File: src/rtl/stack_sequencer.sv
// stack_sequencer: multi-cycle control FSM for the stack CPU datapath.
// Fetches into IR, decodes the 6-bit opcode, then sequences the stack pops,
// the ALU execute and the result push. PC advances only on retire.
// Optional feature macro: STACK_SEQ_BOUNDS_CHECK_EN (stack depth checks in DECODE).
//
// state    | meaning
// ---------+----------------------------------------------------------
// IDLE     | stopped, waiting for run
// FETCH    | ir_load when run=1, else back to IDLE
// DECODE   | opcode classified, NOP retires here (pc_inc)
// PUSH_IMM | push zero-extended immediate, retire
// POP1     | discard stack top, retire
// POP_A    | pop top into operand A
// POP_B    | pop next into operand B
// EXEC     | ALU runs A op B, result and zero flag latched
// WB       | push ALU result, retire
// HALT     | terminal until reset, PC parked on the HALT word
// FAULT    | terminal until reset, fault and fault_code held

module stack_sequencer #(
    parameter int DEPTH_W = 4
) (
    input  logic               clock,
    input  logic               reset,
    input  logic               run,
    input  logic [5:0]         opcode,
    input  logic [DEPTH_W:0]   stack_depth,
    output logic               ir_load,
    output logic               pc_inc,
    output logic               push,
    output logic               pop,
    output logic               push_sel,
    output logic               opa_load,
    output logic               opb_load,
    output logic               res_load,
    output logic [3:0]         alu_op,
    output logic               busy,
    output logic               fault,
    output logic [1:0]         fault_code
);

    typedef enum logic [3:0] {
        S_IDLE,
        S_FETCH,
        S_DECODE,
        S_PUSH_IMM,
        S_POP1,
        S_POP_A,
        S_POP_B,
        S_EXEC,
        S_WB,
        S_HALT,
        S_FAULT
    } state_t;

    localparam logic [5:0] OP_NOP  = 6'h00;
    localparam logic [5:0] OP_PUSH = 6'h01;
    localparam logic [5:0] OP_POP  = 6'h02;
    localparam logic [5:0] OP_HALT = 6'h3F;

    localparam logic [1:0] FC_UNDERFLOW = 2'b01;
    localparam logic [1:0] FC_OVERFLOW  = 2'b10;
    localparam logic [1:0] FC_ILLEGAL   = 2'b11;

    state_t     state;
    state_t     state_n;
    logic [1:0] code_n;

    logic pc_inc_q;
    logic push_q;
    logic pop_q;
    logic push_sel_q;
    logic opa_load_q;
    logic opb_load_q;
    logic res_load_q;
    logic busy_q;
    logic fault_q;
    logic [1:0] fault_code_q;

    logic is_alu;
    logic ovf_push;
    logic unf_pop;
    logic unf_alu;

    assign is_alu = (opcode >= 6'h03) && (opcode <= 6'h08);

`ifdef STACK_SEQ_BOUNDS_CHECK_EN
    localparam logic [DEPTH_W:0] FULL = {1'b1, {DEPTH_W{1'b0}}};
    localparam logic [DEPTH_W:0] TWO  = (DEPTH_W+1)'(2);

    assign ovf_push = (stack_depth == FULL);
    assign unf_pop  = (stack_depth == '0);
    assign unf_alu  = (stack_depth < TWO);
`else
    // Depth is not consulted in this build; the stack saturates on its own.
    logic unused_stack_depth;
    assign unused_stack_depth = ^stack_depth;
    assign ovf_push = 1'b0;
    assign unf_pop  = 1'b0;
    assign unf_alu  = 1'b0;
`endif

    // Next-state and fault-code selection.
    always_comb begin
        state_n = state;
        code_n  = fault_code_q;
        case (state)
            S_IDLE:     if (run) state_n = S_FETCH;
            S_FETCH:    state_n = run ? S_DECODE : S_IDLE;
            S_DECODE: begin
                if (opcode == OP_NOP) begin
                    state_n = S_FETCH;
                end else if (opcode == OP_PUSH) begin
                    if (ovf_push) begin
                        state_n = S_FAULT;
                        code_n  = FC_OVERFLOW;
                    end else begin
                        state_n = S_PUSH_IMM;
                    end
                end else if (opcode == OP_POP) begin
                    if (unf_pop) begin
                        state_n = S_FAULT;
                        code_n  = FC_UNDERFLOW;
                    end else begin
                        state_n = S_POP1;
                    end
                end else if (is_alu) begin
                    if (unf_alu) begin
                        state_n = S_FAULT;
                        code_n  = FC_UNDERFLOW;
                    end else begin
                        state_n = S_POP_A;
                    end
                end else if (opcode == OP_HALT) begin
                    state_n = S_HALT;
                end else begin
                    state_n = S_FAULT;
                    code_n  = FC_ILLEGAL;
                end
            end
            S_PUSH_IMM: state_n = S_FETCH;
            S_POP1:     state_n = S_FETCH;
            S_POP_A:    state_n = S_POP_B;
            S_POP_B:    state_n = S_EXEC;
            S_EXEC:     state_n = S_WB;
            S_WB:       state_n = S_FETCH;
            S_HALT:     state_n = S_HALT;
            S_FAULT:    state_n = S_FAULT;
            default:    state_n = S_IDLE;
        endcase
    end

    // State register; strobes are decoded from the state being entered so they
    // are registered and line up with the cycle spent in that state.
    always_ff @(posedge clock) begin
        if (reset) begin
            state        <= S_IDLE;
            pc_inc_q     <= 1'b0;
            push_q       <= 1'b0;
            pop_q        <= 1'b0;
            push_sel_q   <= 1'b0;
            opa_load_q   <= 1'b0;
            opb_load_q   <= 1'b0;
            res_load_q   <= 1'b0;
            busy_q       <= 1'b0;
            fault_q      <= 1'b0;
            fault_code_q <= 2'b00;
        end else begin
            state        <= state_n;
            pc_inc_q     <= (state_n == S_PUSH_IMM) || (state_n == S_POP1) || (state_n == S_WB);
            push_q       <= (state_n == S_PUSH_IMM) || (state_n == S_WB);
            pop_q        <= (state_n == S_POP1) || (state_n == S_POP_A) || (state_n == S_POP_B);
            push_sel_q   <= (state_n == S_WB);
            opa_load_q   <= (state_n == S_POP_A);
            opb_load_q   <= (state_n == S_POP_B);
            res_load_q   <= (state_n == S_EXEC);
            busy_q       <= (state_n != S_IDLE) && (state_n != S_HALT) && (state_n != S_FAULT);
            fault_q      <= (state_n == S_FAULT);
            fault_code_q <= code_n;
        end
    end

    // ir_load, NOP retire and alu_op depend on inputs seen in the current
    // state, so they are decoded here; everything is held low during reset.
    assign ir_load    = ~reset & (state == S_FETCH) & run;
    assign pc_inc     = ~reset & (pc_inc_q | ((state == S_DECODE) && (opcode == OP_NOP)));
    assign alu_op     = (~reset && (state == S_EXEC)) ? opcode[3:0] : 4'h0;
    assign push       = ~reset & push_q;
    assign pop        = ~reset & pop_q;
    assign push_sel   = ~reset & push_sel_q;
    assign opa_load   = ~reset & opa_load_q;
    assign opb_load   = ~reset & opb_load_q;
    assign res_load   = ~reset & res_load_q;
    assign busy       = ~reset & busy_q;
    assign fault      = ~reset & fault_q;
    assign fault_code = reset ? 2'b00 : fault_code_q;

endmodule
File: config.mk
export PLATFORM = asap7
export DESIGN_NAME = stack_sequencer
export DESIGN_NICKNAME = d
export VERILOG_FILES = /design/src/rtl/stack_sequencer.sv
export SDC_FILE = /design/constraint.sdc
export NUM_CORES = 1
export LEC_CHECK = 0
export ABC_CLOCK_PERIOD_IN_PS = 710
export BUFFER_PORTS_ARGS = -buffer_cell BUFx4_ASAP7_75t_R
export CELL_PAD_IN_SITES_DETAIL_PLACEMENT = 0
export CELL_PAD_IN_SITES_GLOBAL_PLACEMENT = 1
export CORE_MARGIN = 1
export CORE_UTILIZATION = 43
export CORNER = TC
export DETAILED_ROUTE_END_ITERATION = 7
export PLACE_DENSITY = 0.89
export SLEW_MARGIN = 20
export SYNTH_ARGS = -nofsm -noshare
export SYNTH_HDL_FRONTEND = slang
export SYNTH_SLANG_ARGS = --single-unit
export TNS_END_PERCENT = 20
File: constraint.sdc
# times in ps, capacitances in fF
create_clock -name clock -period 710 [get_ports clock]
set_clock_uncertainty 20 [all_clocks]
set_input_delay 142 -clock clock [delete_from_list [all_inputs] [get_ports clock]]
set_output_delay 142 -clock clock [all_outputs]
set_load 3 [all_outputs]
==> key figures, run 1 <==
Timing
  – Final hold violation count: 0
  – Worst hold slack: 35.03 ps
  – Final setup fails: 0
  – Achievable Freq: 2097 MHz
  – Slew @ Worst Pin: 94.28 ps
  – RSZ-0062 raised after global routing: no
  – Setup TNS Final: 0 ps
  – Pins Over Slew Limit: 0
  – Slew HR: 0.7054
  – Tmin final: 476.8 ps
  – Final worst-path cycle share: 0.6716

Floorplanning
  – Die width: 7.566 um
  – Die Y: 7.566 um
  – Initial core utilization: 0.4480
  – Io pins: 30
  – FP Rows: 20
  – Die Area: 57.24 um^2
  – Core region area: 29.74 um^2

Placed design
  – Placed Area: 15.82 um^2
  – Port buffer count: 24
  – Inst Count DP: 162
  – Post-DP HPWL: 185.9 um
  – Gp weighted congestion: 0.4578

Routing
  – DRT Wirelength: 226 um
  – Average routed wire per standard cell: 1.361 um
  – Initial DRC Count: 26
  – DRC: 0
  – DRT Pass-1 Iters: 2
  – Via density: 5.723
  – Final ANT Viol Nets: 0
  – DR vias: 950

CTS
  – H-tree depth: 1
  – Worst skew pair latency: 42 ps
  – Clk root buf: BUFx2
  – CTS Buf Count: 3
  – Hold buffer count at CTS: 0
  – # clock sinks: 14
  – CTS resizes: 0
  – CTS max path bufs: 2
  – CTS tree: done
  – Post-CTS setup buffer count: 0
  – Clock transition at path regs: 25 ps

Pwr
  – Pleak: 15.89 nW
  – Overall power: 0.05227 mW
  – Clk pwr share: 0.272
  – P_sw: 0.01496 mW
  – Sequential fraction of design power: 0.499
  – Internal power: 0.03730 mW
  – Worst vdd ir: 1373 uV
  – Net switching share of the total power: 0.2861
  – PwrDens: 3236 nW/um^2
  – Comb power frac: 0.228

Global route
  – Grt ovf: 0
  – Gr usage total: 0.05245
  – Largest net degree at the start of global routing: 16
  – First-pass GRT wire length: 399 um
  – Vias in the first global route: 920

Setup path
  – Critical Path RT: 548 ps
  – Crit path DAT: 315 ps
  – Startpoint type of the worst setup path: primary input
  – Worst Setup SP: reset
  – CP Capture Type: output port
  – Critical Path Fanout Max: 15
  – CP Class: in -> out
  – Reg-to-Reg Start: state[0]$_SDFF_PP0_

Cells and area
  – Final #Nets: 141
  – P&R area growth vs syn: 21.23%
  – Commonest non-fill, non-tap cell in the layout: BUFx4
  – Antenna Cells: 0
  – Share of layout cells above drive strength 1: 0.4444
  – Finished Cell Area: 16.15 um^2
  – Most frequent cells in the layout: 24 x BUFx4, 14 x NOR2x1, 14 x DFFHQNx1
  – Fin cells: 166

Synth
  – Mean Syn Cell Area: 0.1245 um^2
  – YS warnings: 1
  – Register area share after synthesis: 0.3063
  – Synthesized flop and latch total: 14
  – Mapped cell area: 13.33 um^2
  – Post-Syn Instances: 107
  – Post-synth cell types: 31
  – Syn nets: 121

Worst hold path
  – Hold Crit Start: fault_code_q[0]$_SDFFE_PP0P_
  – HP Class: reg -> reg

Run status
  – Outcome: completed

Run
  – Max-Cap Viols: 0
sequential cells by signal, summed over array words and instances (netlist names):
name,cells
push_q,1
fault_q,1
push_sel_q,1
opa_load_q,1
pop_q,1
fault_code_q,1
busy_q,1
res_load_q,1
pc_inc_q,1
state,4
opb_load_q,1
critical path, stage by stage:
cell and delay, ps:
BUFx4 38, INVx1 27, AND2x2 32, AND5x1 43, BUFx4 29
cell usage after synthesis:
master,instances,area share
AND2x2,11,0.072
AND3x1,7,0.046
AND3x2,1,0.0077
AND4x1,2,0.015
AND4x2,1,0.0088
AND5x1,1,0.0088
AO21x1,4,0.026
AO21x2,1,0.0077
AO221x1,1,0.011
AO22x1,1,0.0098
AO22x2,1,0.011
AOI211x1,2,0.026
AOI21x1,3,0.026
BUFx2,3,0.016
BUFx6f,5,0.055
BUFx8,1,0.013
DFFHQNx1,14,0.31
INVx1,8,0.026
INVx6,1,0.0088
NAND2x1,1,0.0066
NOR2x1,14,0.092
NOR2x2,1,0.011
NOR3x1,1,0.012
OA211x2,4,0.035
OA21x2,4,0.031
OAI21x1,4,0.035
OR2x2,1,0.0066
OR3x1,6,0.039
OR4x1,1,0.0077
OR5x2,1,0.0098
XOR2x2,1,0.012
area by class of cell:
| cell class | instances | area, um^2 |
|---|---|---|
| fill | 179 | 13.59 |
| multi-input combinational | 75 | 7.655 |
| sequential | 14 | 4.082 |
| timing repair buffer | 24 | 2.449 |
| tap | 40 | 1.166 |
| inverter | 9 | 0.4666 |
| clock buffer | 4 | 0.3353 |
cell families (layout without fill, tap and decap cells):
kind of cell	count (synthesis)	after routing	share of synthesized area
simple gates	49	49	0.3435
buf+inv	18	37	0.1193
compound gates	25	25	0.2188
xor+xnor	1	1	0.01204
flops	14	14	0.3063
path summary, 6_finish.rpt:
path / endpoint / slack, ps / cells past startpoint
setup / recovery: ir_load / 233 / 5
hold / removal: fault_code_q[0]$_SDFFE_PP0P_ / 35 / 1
setup reg to reg: pc_inc_q$_SDFF_PP0_ / 395 / 6
hold reg to reg: fault_code_q[0]$_SDFFE_PP0P_ / 35 / 1
per-layer routing:
layer,vias up,routed length (um),share of wire,GRT usage
M7,-,0,0,0
M6,0,0,0,0
M5,0,12,0.053,0.02256
M4,14,18,0.080,0.01711
M3,45,110,0.49,0.1048
M2,487,84,0.37,0.1118
M1,404,-,-,-
through the flow:
stage,util,worst slack (ps)
floorplan,-,279.3
global placement,0.5319,234.6
detailed placement,0.5319,233.9
CTS,0.5431,233.2
global route,0.5431,227.1
finish,0.5431,233.2
power by group through the flow:
stage | logic [mW] | registers [mW] | clock network (mW)
3_3_place_gp | 0.0117 | 0.0271 | 0
5_1_grt | 0.0125 | 0.0262 | 0.0153
2_1_floorplan | 0.0111 | 0.0263 | 0
4_1_cts | 0.0119 | 0.0261 | 0.0144
3_5_place_dp | 0.0119 | 0.0271 | 0
6_report | 0.0119 | 0.0261 | 0.0142
No activity file was read; power rests on OpenSTA's default activity.
==> inputs of run 2 (changes only) <==
--- a/config.mk
+++ b/config.mk
@@ -5,15 +5,15 @@
 export SDC_FILE = /design/constraint.sdc
 export NUM_CORES = 1
 export LEC_CHECK = 0
-export ABC_CLOCK_PERIOD_IN_PS = 710
+export ABC_CLOCK_PERIOD_IN_PS = 490
 export BUFFER_PORTS_ARGS = -buffer_cell BUFx4_ASAP7_75t_R
 export CELL_PAD_IN_SITES_DETAIL_PLACEMENT = 0
 export CELL_PAD_IN_SITES_GLOBAL_PLACEMENT = 1
 export CORE_MARGIN = 1
-export CORE_UTILIZATION = 43
+export CORE_UTILIZATION = 39
 export CORNER = TC
 export DETAILED_ROUTE_END_ITERATION = 7
-export PLACE_DENSITY = 0.89
+export PLACE_DENSITY = 0.82
 export SLEW_MARGIN = 20
 export SYNTH_ARGS = -nofsm -noshare
 export SYNTH_HDL_FRONTEND = slang
==> constraint.sdc (replaced) <==
# times in ps, capacitances in fF
create_clock -name clock -period 490 [get_ports clock]
set_clock_uncertainty 20 [all_clocks]
set_input_delay 98 -clock clock [delete_from_list [all_inputs] [get_ports clock]]
set_output_delay 98 -clock clock [all_outputs]
set_load 3 [all_outputs]
==> run 2 against run 1 <==
Net effect:
- final cell count increased by 1.2%
- sequential power is 45% higher
- flip-flop and latch count did not move
- clock-buffer cell count unchanged
- critical endpoint is now alu_op[3]
- wire length shrank 0.88%
- register-to-register slack worse by 220 ps
- first-iteration DRC count is 88% lower
==> key figures, run 2 (synthesis gave the netlist of run 1 again) <==
Run status
  – Outcome: completed (unchanged)

Routing
  – DRT Pass-1 Iters: 2 (unchanged)
  – Average routed wire per standard cell: 1.333 um (was 1.361 um)
  – Wl on M2: 87 um (was 84 um)
  – Initial DRC Count: 3 (was 26)
  – Final ANT Viol Nets: 0 (unchanged)
  – DR vias: 967 (was 950)
  – DRT Wirelength: 224 um (was 226 um)
  – WL M3: 101 um (was 110 um)
  – M4 WL post-DR: 19 um (was 18 um)
  – Via density: 5.756 (was 5.723)
  – DRC: 0 (unchanged)

Setup path
  – R2r setup slk: 176 ps (was 395 ps)
  – Worst setup path end: alu_op[3] (was ir_load)
  – Crit-path cells: INVx1 -> AND4x1 -> AND2x2 -> BUFx4 (was BUFx4 -> INVx1 -> AND2x2 -> AND5x1 -> BUFx4)
  – Reg-to-Reg Start: state[0]$_SDFF_PP0_ (unchanged)
  – Number of stages on the worst setup path: 4 (was 5)
  – Crit path DAT: 271 ps (was 315 ps)
  – Worst Setup SP: state[1]$_SDFF_PP0_ (was reset)
  – Bufs and invs on worst path: 2 (was 3)
  – Worst r2r path cells: 6 (unchanged)
  – Reg-to-reg endpoint: pc_inc_q$_SDFF_PP0_ (unchanged)
  – Critical Path Fanout Max: 8 (was 15)
  – CP max stage cell: DFFHQNx1 (was AND5x1)
  – CP Capture Type: output port (unchanged)
  – CP peak stage delay: 78 ps (was 43 ps)
  – Crit path max-delay family: simple AND/OR/NAND/NOR gates (was buffers and inverters)
  – Startpoint type of the worst setup path: flop (was primary input)
  – Critical Path RT: 372 ps (was 548 ps)
  – CP Class: reg -> out (was in -> out)

CTS
  – Post-CTS setup buffer count: 0 (unchanged)
  – CTS resizes: 0 (unchanged)
  – CTS tree: done (unchanged)
  – Clk root buf: BUFx2 (unchanged)
  – Clock transition at path regs: 26 ps (was 25 ps)
  – Hold buffer count at CTS: 0 (unchanged)
  – H-tree depth: 1 (unchanged)
  – CTS max path bufs: 2 (unchanged)
  – # clock sinks: 14 (unchanged)
  – CTS Buf Count: 3 (unchanged)
  – Worst skew pair latency: 42 ps (about the same)

Global route
  – Largest net degree at the start of global routing: 16 (unchanged)
  – First-pass GRT wire length: 376 um (was 399 um)
  – Grt ovf: 0 (unchanged)
  – Gr usage total: 0.04857 (was 0.05245)
  – Vias in the first global route: 906 (was 920)

Timing
  – Final setup fails: 0 (unchanged)
  – Slew @ Worst Pin: 93.58 ps (was 94.28 ps)
  – Achievable Freq: 2569 MHz
  – Worst hold slack: 34.57 ps (was 35.03 ps)
  – RSZ-0062 raised after global routing: no (unchanged)
  – Tmin final: 389.3 ps
  – Pins Over Slew Limit: 0 (unchanged)
  – Worst Slack Setup Final: 100.7 ps (was 233.2 ps)
  – Setup TNS Final: 0 ps (unchanged)
  – Final worst-path cycle share: 0.7944
  – Slew HR: 0.7076 (was 0.7054)
  – Final hold violation count: 0 (unchanged)

Cells and area
  – Area taken by multi-input logic gates: 7.655 um^2 (unchanged)
  – Share of layout cells above drive strength 1: 0.4444 (unchanged)
  – Max FFs per register: 4 (unchanged)
  – Antenna Cells: 0 (unchanged)
  – Final #Nets: 141 (unchanged)
  – Fill count: 187 (was 179)
  – Register area: 4.082 um^2 (unchanged)
  – Biggest register: state (unchanged)
  – Most frequent cells in the layout: 24 x BUFx4, 14 x NOR2x1, 14 x DFFHQNx1 (unchanged)
  – Finished Cell Area: 16.21 um^2 (was 16.15 um^2)
  – Commonest non-fill, non-tap cell in the layout: BUFx4 (unchanged)
  – P&R area growth vs syn: 21.66% (was 21.23%)

Pwr
  – Overall power: 0.07542 mW (was 0.05227 mW)
  – Pleak: 15.89 nW (unchanged)
  – PwrDens: 4652 nW/um^2 (was 3236 nW/um^2)
  – Worst vdd ir: 2562 uV (was 1373 uV)

Floorplanning
  – Initial core utilization: 0.4068 (was 0.4480)
  – Die Y: 7.845 um (was 7.566 um)
  – Die width: 7.845 um (was 7.566 um)
  – FP Rows: 21 (was 20)
  – Core region area: 32.76 um^2 (was 29.74 um^2)
  – Die Area: 61.54 um^2 (was 57.24 um^2)
  – Io pins: 30 (unchanged)

Worst hold path
  – Hold Crit Depth: 1 (unchanged)
  – HP Class: reg -> reg (unchanged)

Placed design
  – Placed Area: 15.88 um^2 (was 15.82 um^2)
  – Port buffer count: 24 (unchanged)
  – Pre-CTS WS: 101.5 ps (was 233.9 ps)
  – Post-DP HPWL: 183.7 um (was 185.9 um)
  – Gp weighted congestion: 0.4568 (was 0.4578)

Run
  – Max-Cap Viols: 0 (unchanged)
==> run 2: cell counts in the layout (fill, tap and decap cells not counted) <==
Identical to the previous run, type by type.
==> run 2: power breakdown <==
part | switching (mW) | total (mW) | internal (mW) | leakage (nW)
sequential | 0.00198 | 0.0378 | 0.0359 | 3.09
clock | 0.0105 | 0.0205 | 0.0100 | 0.341
combinational | 0.00892 | 0.0171 | 0.00819 | 12.5
total | 0.0214 | 0.0754 | 0.0540 | 15.9
==> run 2: worst reg2reg max path, delay by kind of cell, from the launching register on <==
kind	cells	stage delay, ps
and+or+nand+nor	1	40
buffers and inverters	1	33
AOI/OAI and AO/OA	4	116
DFF	1	92
==> run 2: worst min path at each step <==
stage / from / to / slack, ps
after floorplan: fault_code_q[0]$_SDFFE_PP0P_ / fault_code_q[0]$_SDFFE_PP0P_ / 34
after global placement: fault_code_q[0]$_SDFFE_PP0P_ / fault_code_q[0]$_SDFFE_PP0P_ / 36
after detailed placement: fault_code_q[0]$_SDFFE_PP0P_ / fault_code_q[0]$_SDFFE_PP0P_ / 36
after CTS: fault_code_q[0]$_SDFFE_PP0P_ / fault_code_q[0]$_SDFFE_PP0P_ / 35
after global routing: fault_code_q[0]$_SDFFE_PP0P_ / fault_code_q[0]$_SDFFE_PP0P_ / 38
final: fault_code_q[0]$_SDFFE_PP0P_ / fault_code_q[0]$_SDFFE_PP0P_ / 35
==> run 2: layout make-up <==
| class | count | area share |
|---|---|---|
| multi-input cells | 75 | 0.4721 |
| flip-flops and latches | 14 | 0.2518 |
| repair buffers | 24 | 0.1511 |
| well taps | 42 | 0.07554 |
| inverters | 9 | 0.02878 |
| clock buffers | 4 | 0.02068 |
==> run 2: metal layers <==
layer / up-vias / part of all wire / track usage
M2: 504 / 0.39 / 0.1047
M3: 43 / 0.45 / 0.09149
M5: 0 / 0.067 / 0.02666
M7: - / 0 / 0
M4: 16 / 0.085 / 0.01736
M6: 0 / 0 / 0
M1: 404 / - / -
==> run 2: metrics by stage <==
| stage | util | cells |
|---|---|---|
| 2_1_floorplan | - | 107 |
| 3_3_place_gp | 0.4846 | 164 |
| 3_5_place_dp | 0.4846 | 164 |
| 4_1_cts | 0.4949 | 168 |
| 5_1_grt | 0.4949 | 168 |
| 6_report | 0.4949 | 168 |
==> inputs of run 3 (changes only) <==
--- a/config.mk
+++ b/config.mk
@@ -5,15 +5,15 @@
 export SDC_FILE = /design/constraint.sdc
 export NUM_CORES = 1
 export LEC_CHECK = 0
-export ABC_CLOCK_PERIOD_IN_PS = 490
+export ABC_CLOCK_PERIOD_IN_PS = 340
 export BUFFER_PORTS_ARGS = -buffer_cell BUFx4_ASAP7_75t_R
 export CELL_PAD_IN_SITES_DETAIL_PLACEMENT = 0
 export CELL_PAD_IN_SITES_GLOBAL_PLACEMENT = 1
 export CORE_MARGIN = 1
-export CORE_UTILIZATION = 39
+export CORE_UTILIZATION = 36
 export CORNER = TC
 export DETAILED_ROUTE_END_ITERATION = 7
-export PLACE_DENSITY = 0.82
+export PLACE_DENSITY = 0.8
 export SLEW_MARGIN = 20
 export SYNTH_ARGS = -nofsm -noshare
 export SYNTH_HDL_FRONTEND = slang
==> constraint.sdc (replaced) <==
# times in ps, capacitances in fF
create_clock -name clock -period 340 [get_ports clock]
set_clock_uncertainty 20 [all_clocks]
set_input_delay 68 -clock clock [delete_from_list [all_inputs] [get_ports clock]]
set_output_delay 68 -clock clock [all_outputs]
set_load 3 [all_outputs]
==> run 3 against run 2 <==
Net effect:
- core utilization fell by 2.7 points
- global-route usage fell by 0.14 points
- worst setup slack got worse by 90 ps
==> key figures, run 3 (synthesis gave the netlist of run 1 again) <==
Timing
  – Final hold violation count: 0 (unchanged)
  – Achievable Freq: 3037 MHz
  – Final setup fails: 0 (unchanged)
  – Final worst-path cycle share: 0.9683
  – Tmin final: 329.2 ps
  – Pins Over Slew Limit: 0 (unchanged)
  – Setup TNS Final: 0 ps (unchanged)
  – Slew @ Worst Pin: 56.37 ps (was 93.58 ps)
  – RSZ-0062 raised after global routing: no (unchanged)
  – Slew HR: 0.8239 (was 0.7076)

CTS
  – CTS Buf Count: 3 (unchanged)
  – Clock transition at path regs: 22 ps (was 26 ps)
  – Clk root buf: BUFx2 (unchanged)
  – Worst skew pair latency: 42 ps (about the same)
  – # clock sinks: 14 (unchanged)
  – CTS tree: done (unchanged)
  – H-tree depth: 1 (unchanged)
  – CTS max path bufs: 2 (unchanged)

Placed design
  – Gp weighted congestion: 0.4568 (unchanged)
  – Inst Count DP: 170 (was 164)
  – Placed Area: 16.29 um^2 (was 15.88 um^2)
  – Post-DP HPWL: 185.6 um (was 183.7 um)
  – Port buffer count: 24 (unchanged)

Setup path
  – Crit-path cells: NOR2x1 -> AND4x2 -> AND2x2 -> BUFx4 (was INVx1 -> AND4x1 -> AND2x2 -> BUFx4)
  – CP peak stage delay: 76 ps (was 78 ps)
  – Crit path DAT: 241 ps (was 271 ps)
  – CP Class: reg -> out (unchanged)
  – Reg-to-reg endpoint: busy_q$_SDFF_PP0_ (was pc_inc_q$_SDFF_PP0_)
  – Worst r2r path cells: 7 (was 6)
  – Critical Path Fanout Max: 6 (was 8)
  – CP Capture Type: output port (unchanged)
  – R2r setup slk: 42 ps (was 176 ps)
  – CP max stage cell: DFFHQNx2 (was DFFHQNx1)
  – Startpoint type of the worst setup path: flop (unchanged)
  – Reg-to-Reg Start: state[2]$_SDFF_PP0_ (was state[0]$_SDFF_PP0_)
  – Critical Path RT: 252 ps (was 372 ps)

Worst hold path
  – HP Class: reg -> reg (unchanged)
  – Hold Crit Depth: 1 (unchanged)
  – Endpoint, Worst Hold: fault_code_q[0]$_SDFFE_PP0P_ (unchanged)
  – Hold Crit Start: fault_code_q[0]$_SDFFE_PP0P_ (unchanged)

Routing
  – DRT Wirelength: 234 um (was 224 um)
  – Top sig layer: M5 (unchanged)
  – Initial DRC Count: 18 (was 3)
  – DRC: 0 (unchanged)
  – Average routed wire per standard cell: 1.330 um (was 1.333 um)
  – DRT Pass-1 Iters: 2 (unchanged)
  – M4 WL post-DR: 15 um (was 19 um)
  – WL M3: 115 um (was 101 um)
  – DR vias: 999 (was 967)
  – Wl on M2: 87 um (unchanged)
  – Final ANT Viol Nets: 0 (unchanged)
  – Via density: 5.676 (was 5.756)

Cells and area
  – Share of layout cells above drive strength 1: 0.4924 (was 0.4444)
  – Final #Nets: 148 (was 141)
  – Max FFs per register: 4 (unchanged)
  – Antenna Cells: 0 (unchanged)
  – Finished Cell Area: 16.81 um^2 (was 16.21 um^2)
  – Fin cells: 176 (was 168)
  – P&R area growth vs syn: 26.15% (was 21.66%)
  – Commonest non-fill, non-tap cell in the layout: BUFx4 (unchanged)
  – Biggest register: state (unchanged)
  – Most frequent cells in the layout: 24 x BUFx4, 14 x NOR2x1, 12 x DFFHQNx1 (was 24 x BUFx4, 14 x NOR2x1, 14 x DFFHQNx1)

Global route
  – First-pass GRT wire length: 397 um (was 376 um)
  – Largest net degree at the start of global routing: 15 (was 16)
  – Vias in the first global route: 949 (was 906)
  – Grt ovf: 0 (unchanged)
  – Gr usage total: 0.04722 (was 0.04857)

Floorplanning
  – Initial core utilization: 0.3709 (was 0.4068)
  – Die width: 8.084 um (was 7.845 um)
  – Die Area: 65.35 um^2 (was 61.54 um^2)
  – Die Y: 8.084 um (was 7.845 um)
  – FP Rows: 22 (was 21)
  – Core region area: 35.93 um^2 (was 32.76 um^2)
  – Io pins: 30 (unchanged)

Run status
  – Outcome: completed (unchanged)

Pwr
  – Comb power frac: 0.268 (was 0.227)
  – P_sw: 0.03041 mW (was 0.02136 mW)
  – Net switching share of the total power: 0.2908 (was 0.2832)
  – Internal power: 0.07414 mW (was 0.05405 mW)
  – Clk pwr share: 0.223 (was 0.271)
  – Worst vdd ir: 1065 uV (was 2562 uV)
  – PwrDens: 6220 nW/um^2 (was 4652 nW/um^2)
  – Sequential fraction of design power: 0.509 (was 0.502)
  – Pleak: 17.09 nW (was 15.89 nW)

Run
  – Max-Cap Viols: 0 (unchanged)
==> run 3: area by class of cell <==
cell class / count / area (um^2)
Fill cell: 177 / 19.11
Inverter: 9 / 0.4666
Clock buffer: 3 / 0.2187
Sequential cell: 14 / 4.112
Multi-Input combinational cell: 75 / 7.669
Timing Repair Buffer: 31 / 3.062
Tap cell: 44 / 1.283
==> run 3: power by group through the flow <==
stage	sequential, mW	clock, mW	combinational, mW
after global routing	0.0533	0.0251	0.0293
after CTS	0.0535	0.0236	0.0272
final	0.0532	0.0233	0.0280
after floorplan	0.0550	0	0.0232
after global placement	0.0555	0	0.0269
after detailed placement	0.0556	0	0.0271
==> run 3: per-layer routing <==
layer / global-route usage / up-vias
M4: 0.01196 / 18
M1: - / 417
M5: 0.03239 / 0
M3: 0.09025 / 53
M6: 0 / 0
M7: 0 / -
M2: 0.09708 / 511
==> run 3: worst max-delay path by stage <==
stage,start,endpoint,slack (ps),cells past startpoint
2_1_floorplan,opcode[2],pc_inc,57,4
3_3_place_gp,opcode[2],pc_inc,19,5
4_1_cts,state[2]$_SDFF_PP0_,pc_inc,2,5
3_5_place_dp,opcode[2],pc_inc,19,5
5_1_grt,state[2]$_SDFF_PP0_,pc_inc,1,5
6_report,state[2]$_SDFF_PP0_,alu_op[2],11,4
==> run 3: critical path: cells and delay by family (launching register included) <==
kind / cells / cell delay (ps)
buf+inv: 1 / 25
flops: 1 / 76
simple gates: 3 / 98
==> run 3: what timing repair did <==
item	4_1_cts	5_1_grt
hold buffers	0	0
gates resized for setup	2	1
endpoints found under the setup margin	5	5
setup buffers	0	3
==> run 3: per-stage QoR <==
| stage | total power [mW] | setup WS, ps | hold slack [ps] | utilization |
|---|---|---|---|---|
| floorplan | 0.07817 | 57.25 | 33.98 | - |
| global placement | 0.08234 | 18.70 | 35.07 | 0.4533 |
| detailed placement | 0.08262 | 18.66 | 35.65 | 0.4533 |
| CTS | 0.1043 | 1.592 | 35.39 | 0.4602 |
| global route | 0.1078 | 1.207 | 36.81 | 0.4679 |
| finish | 0.1046 | 10.78 | 34.75 | 0.4679 |
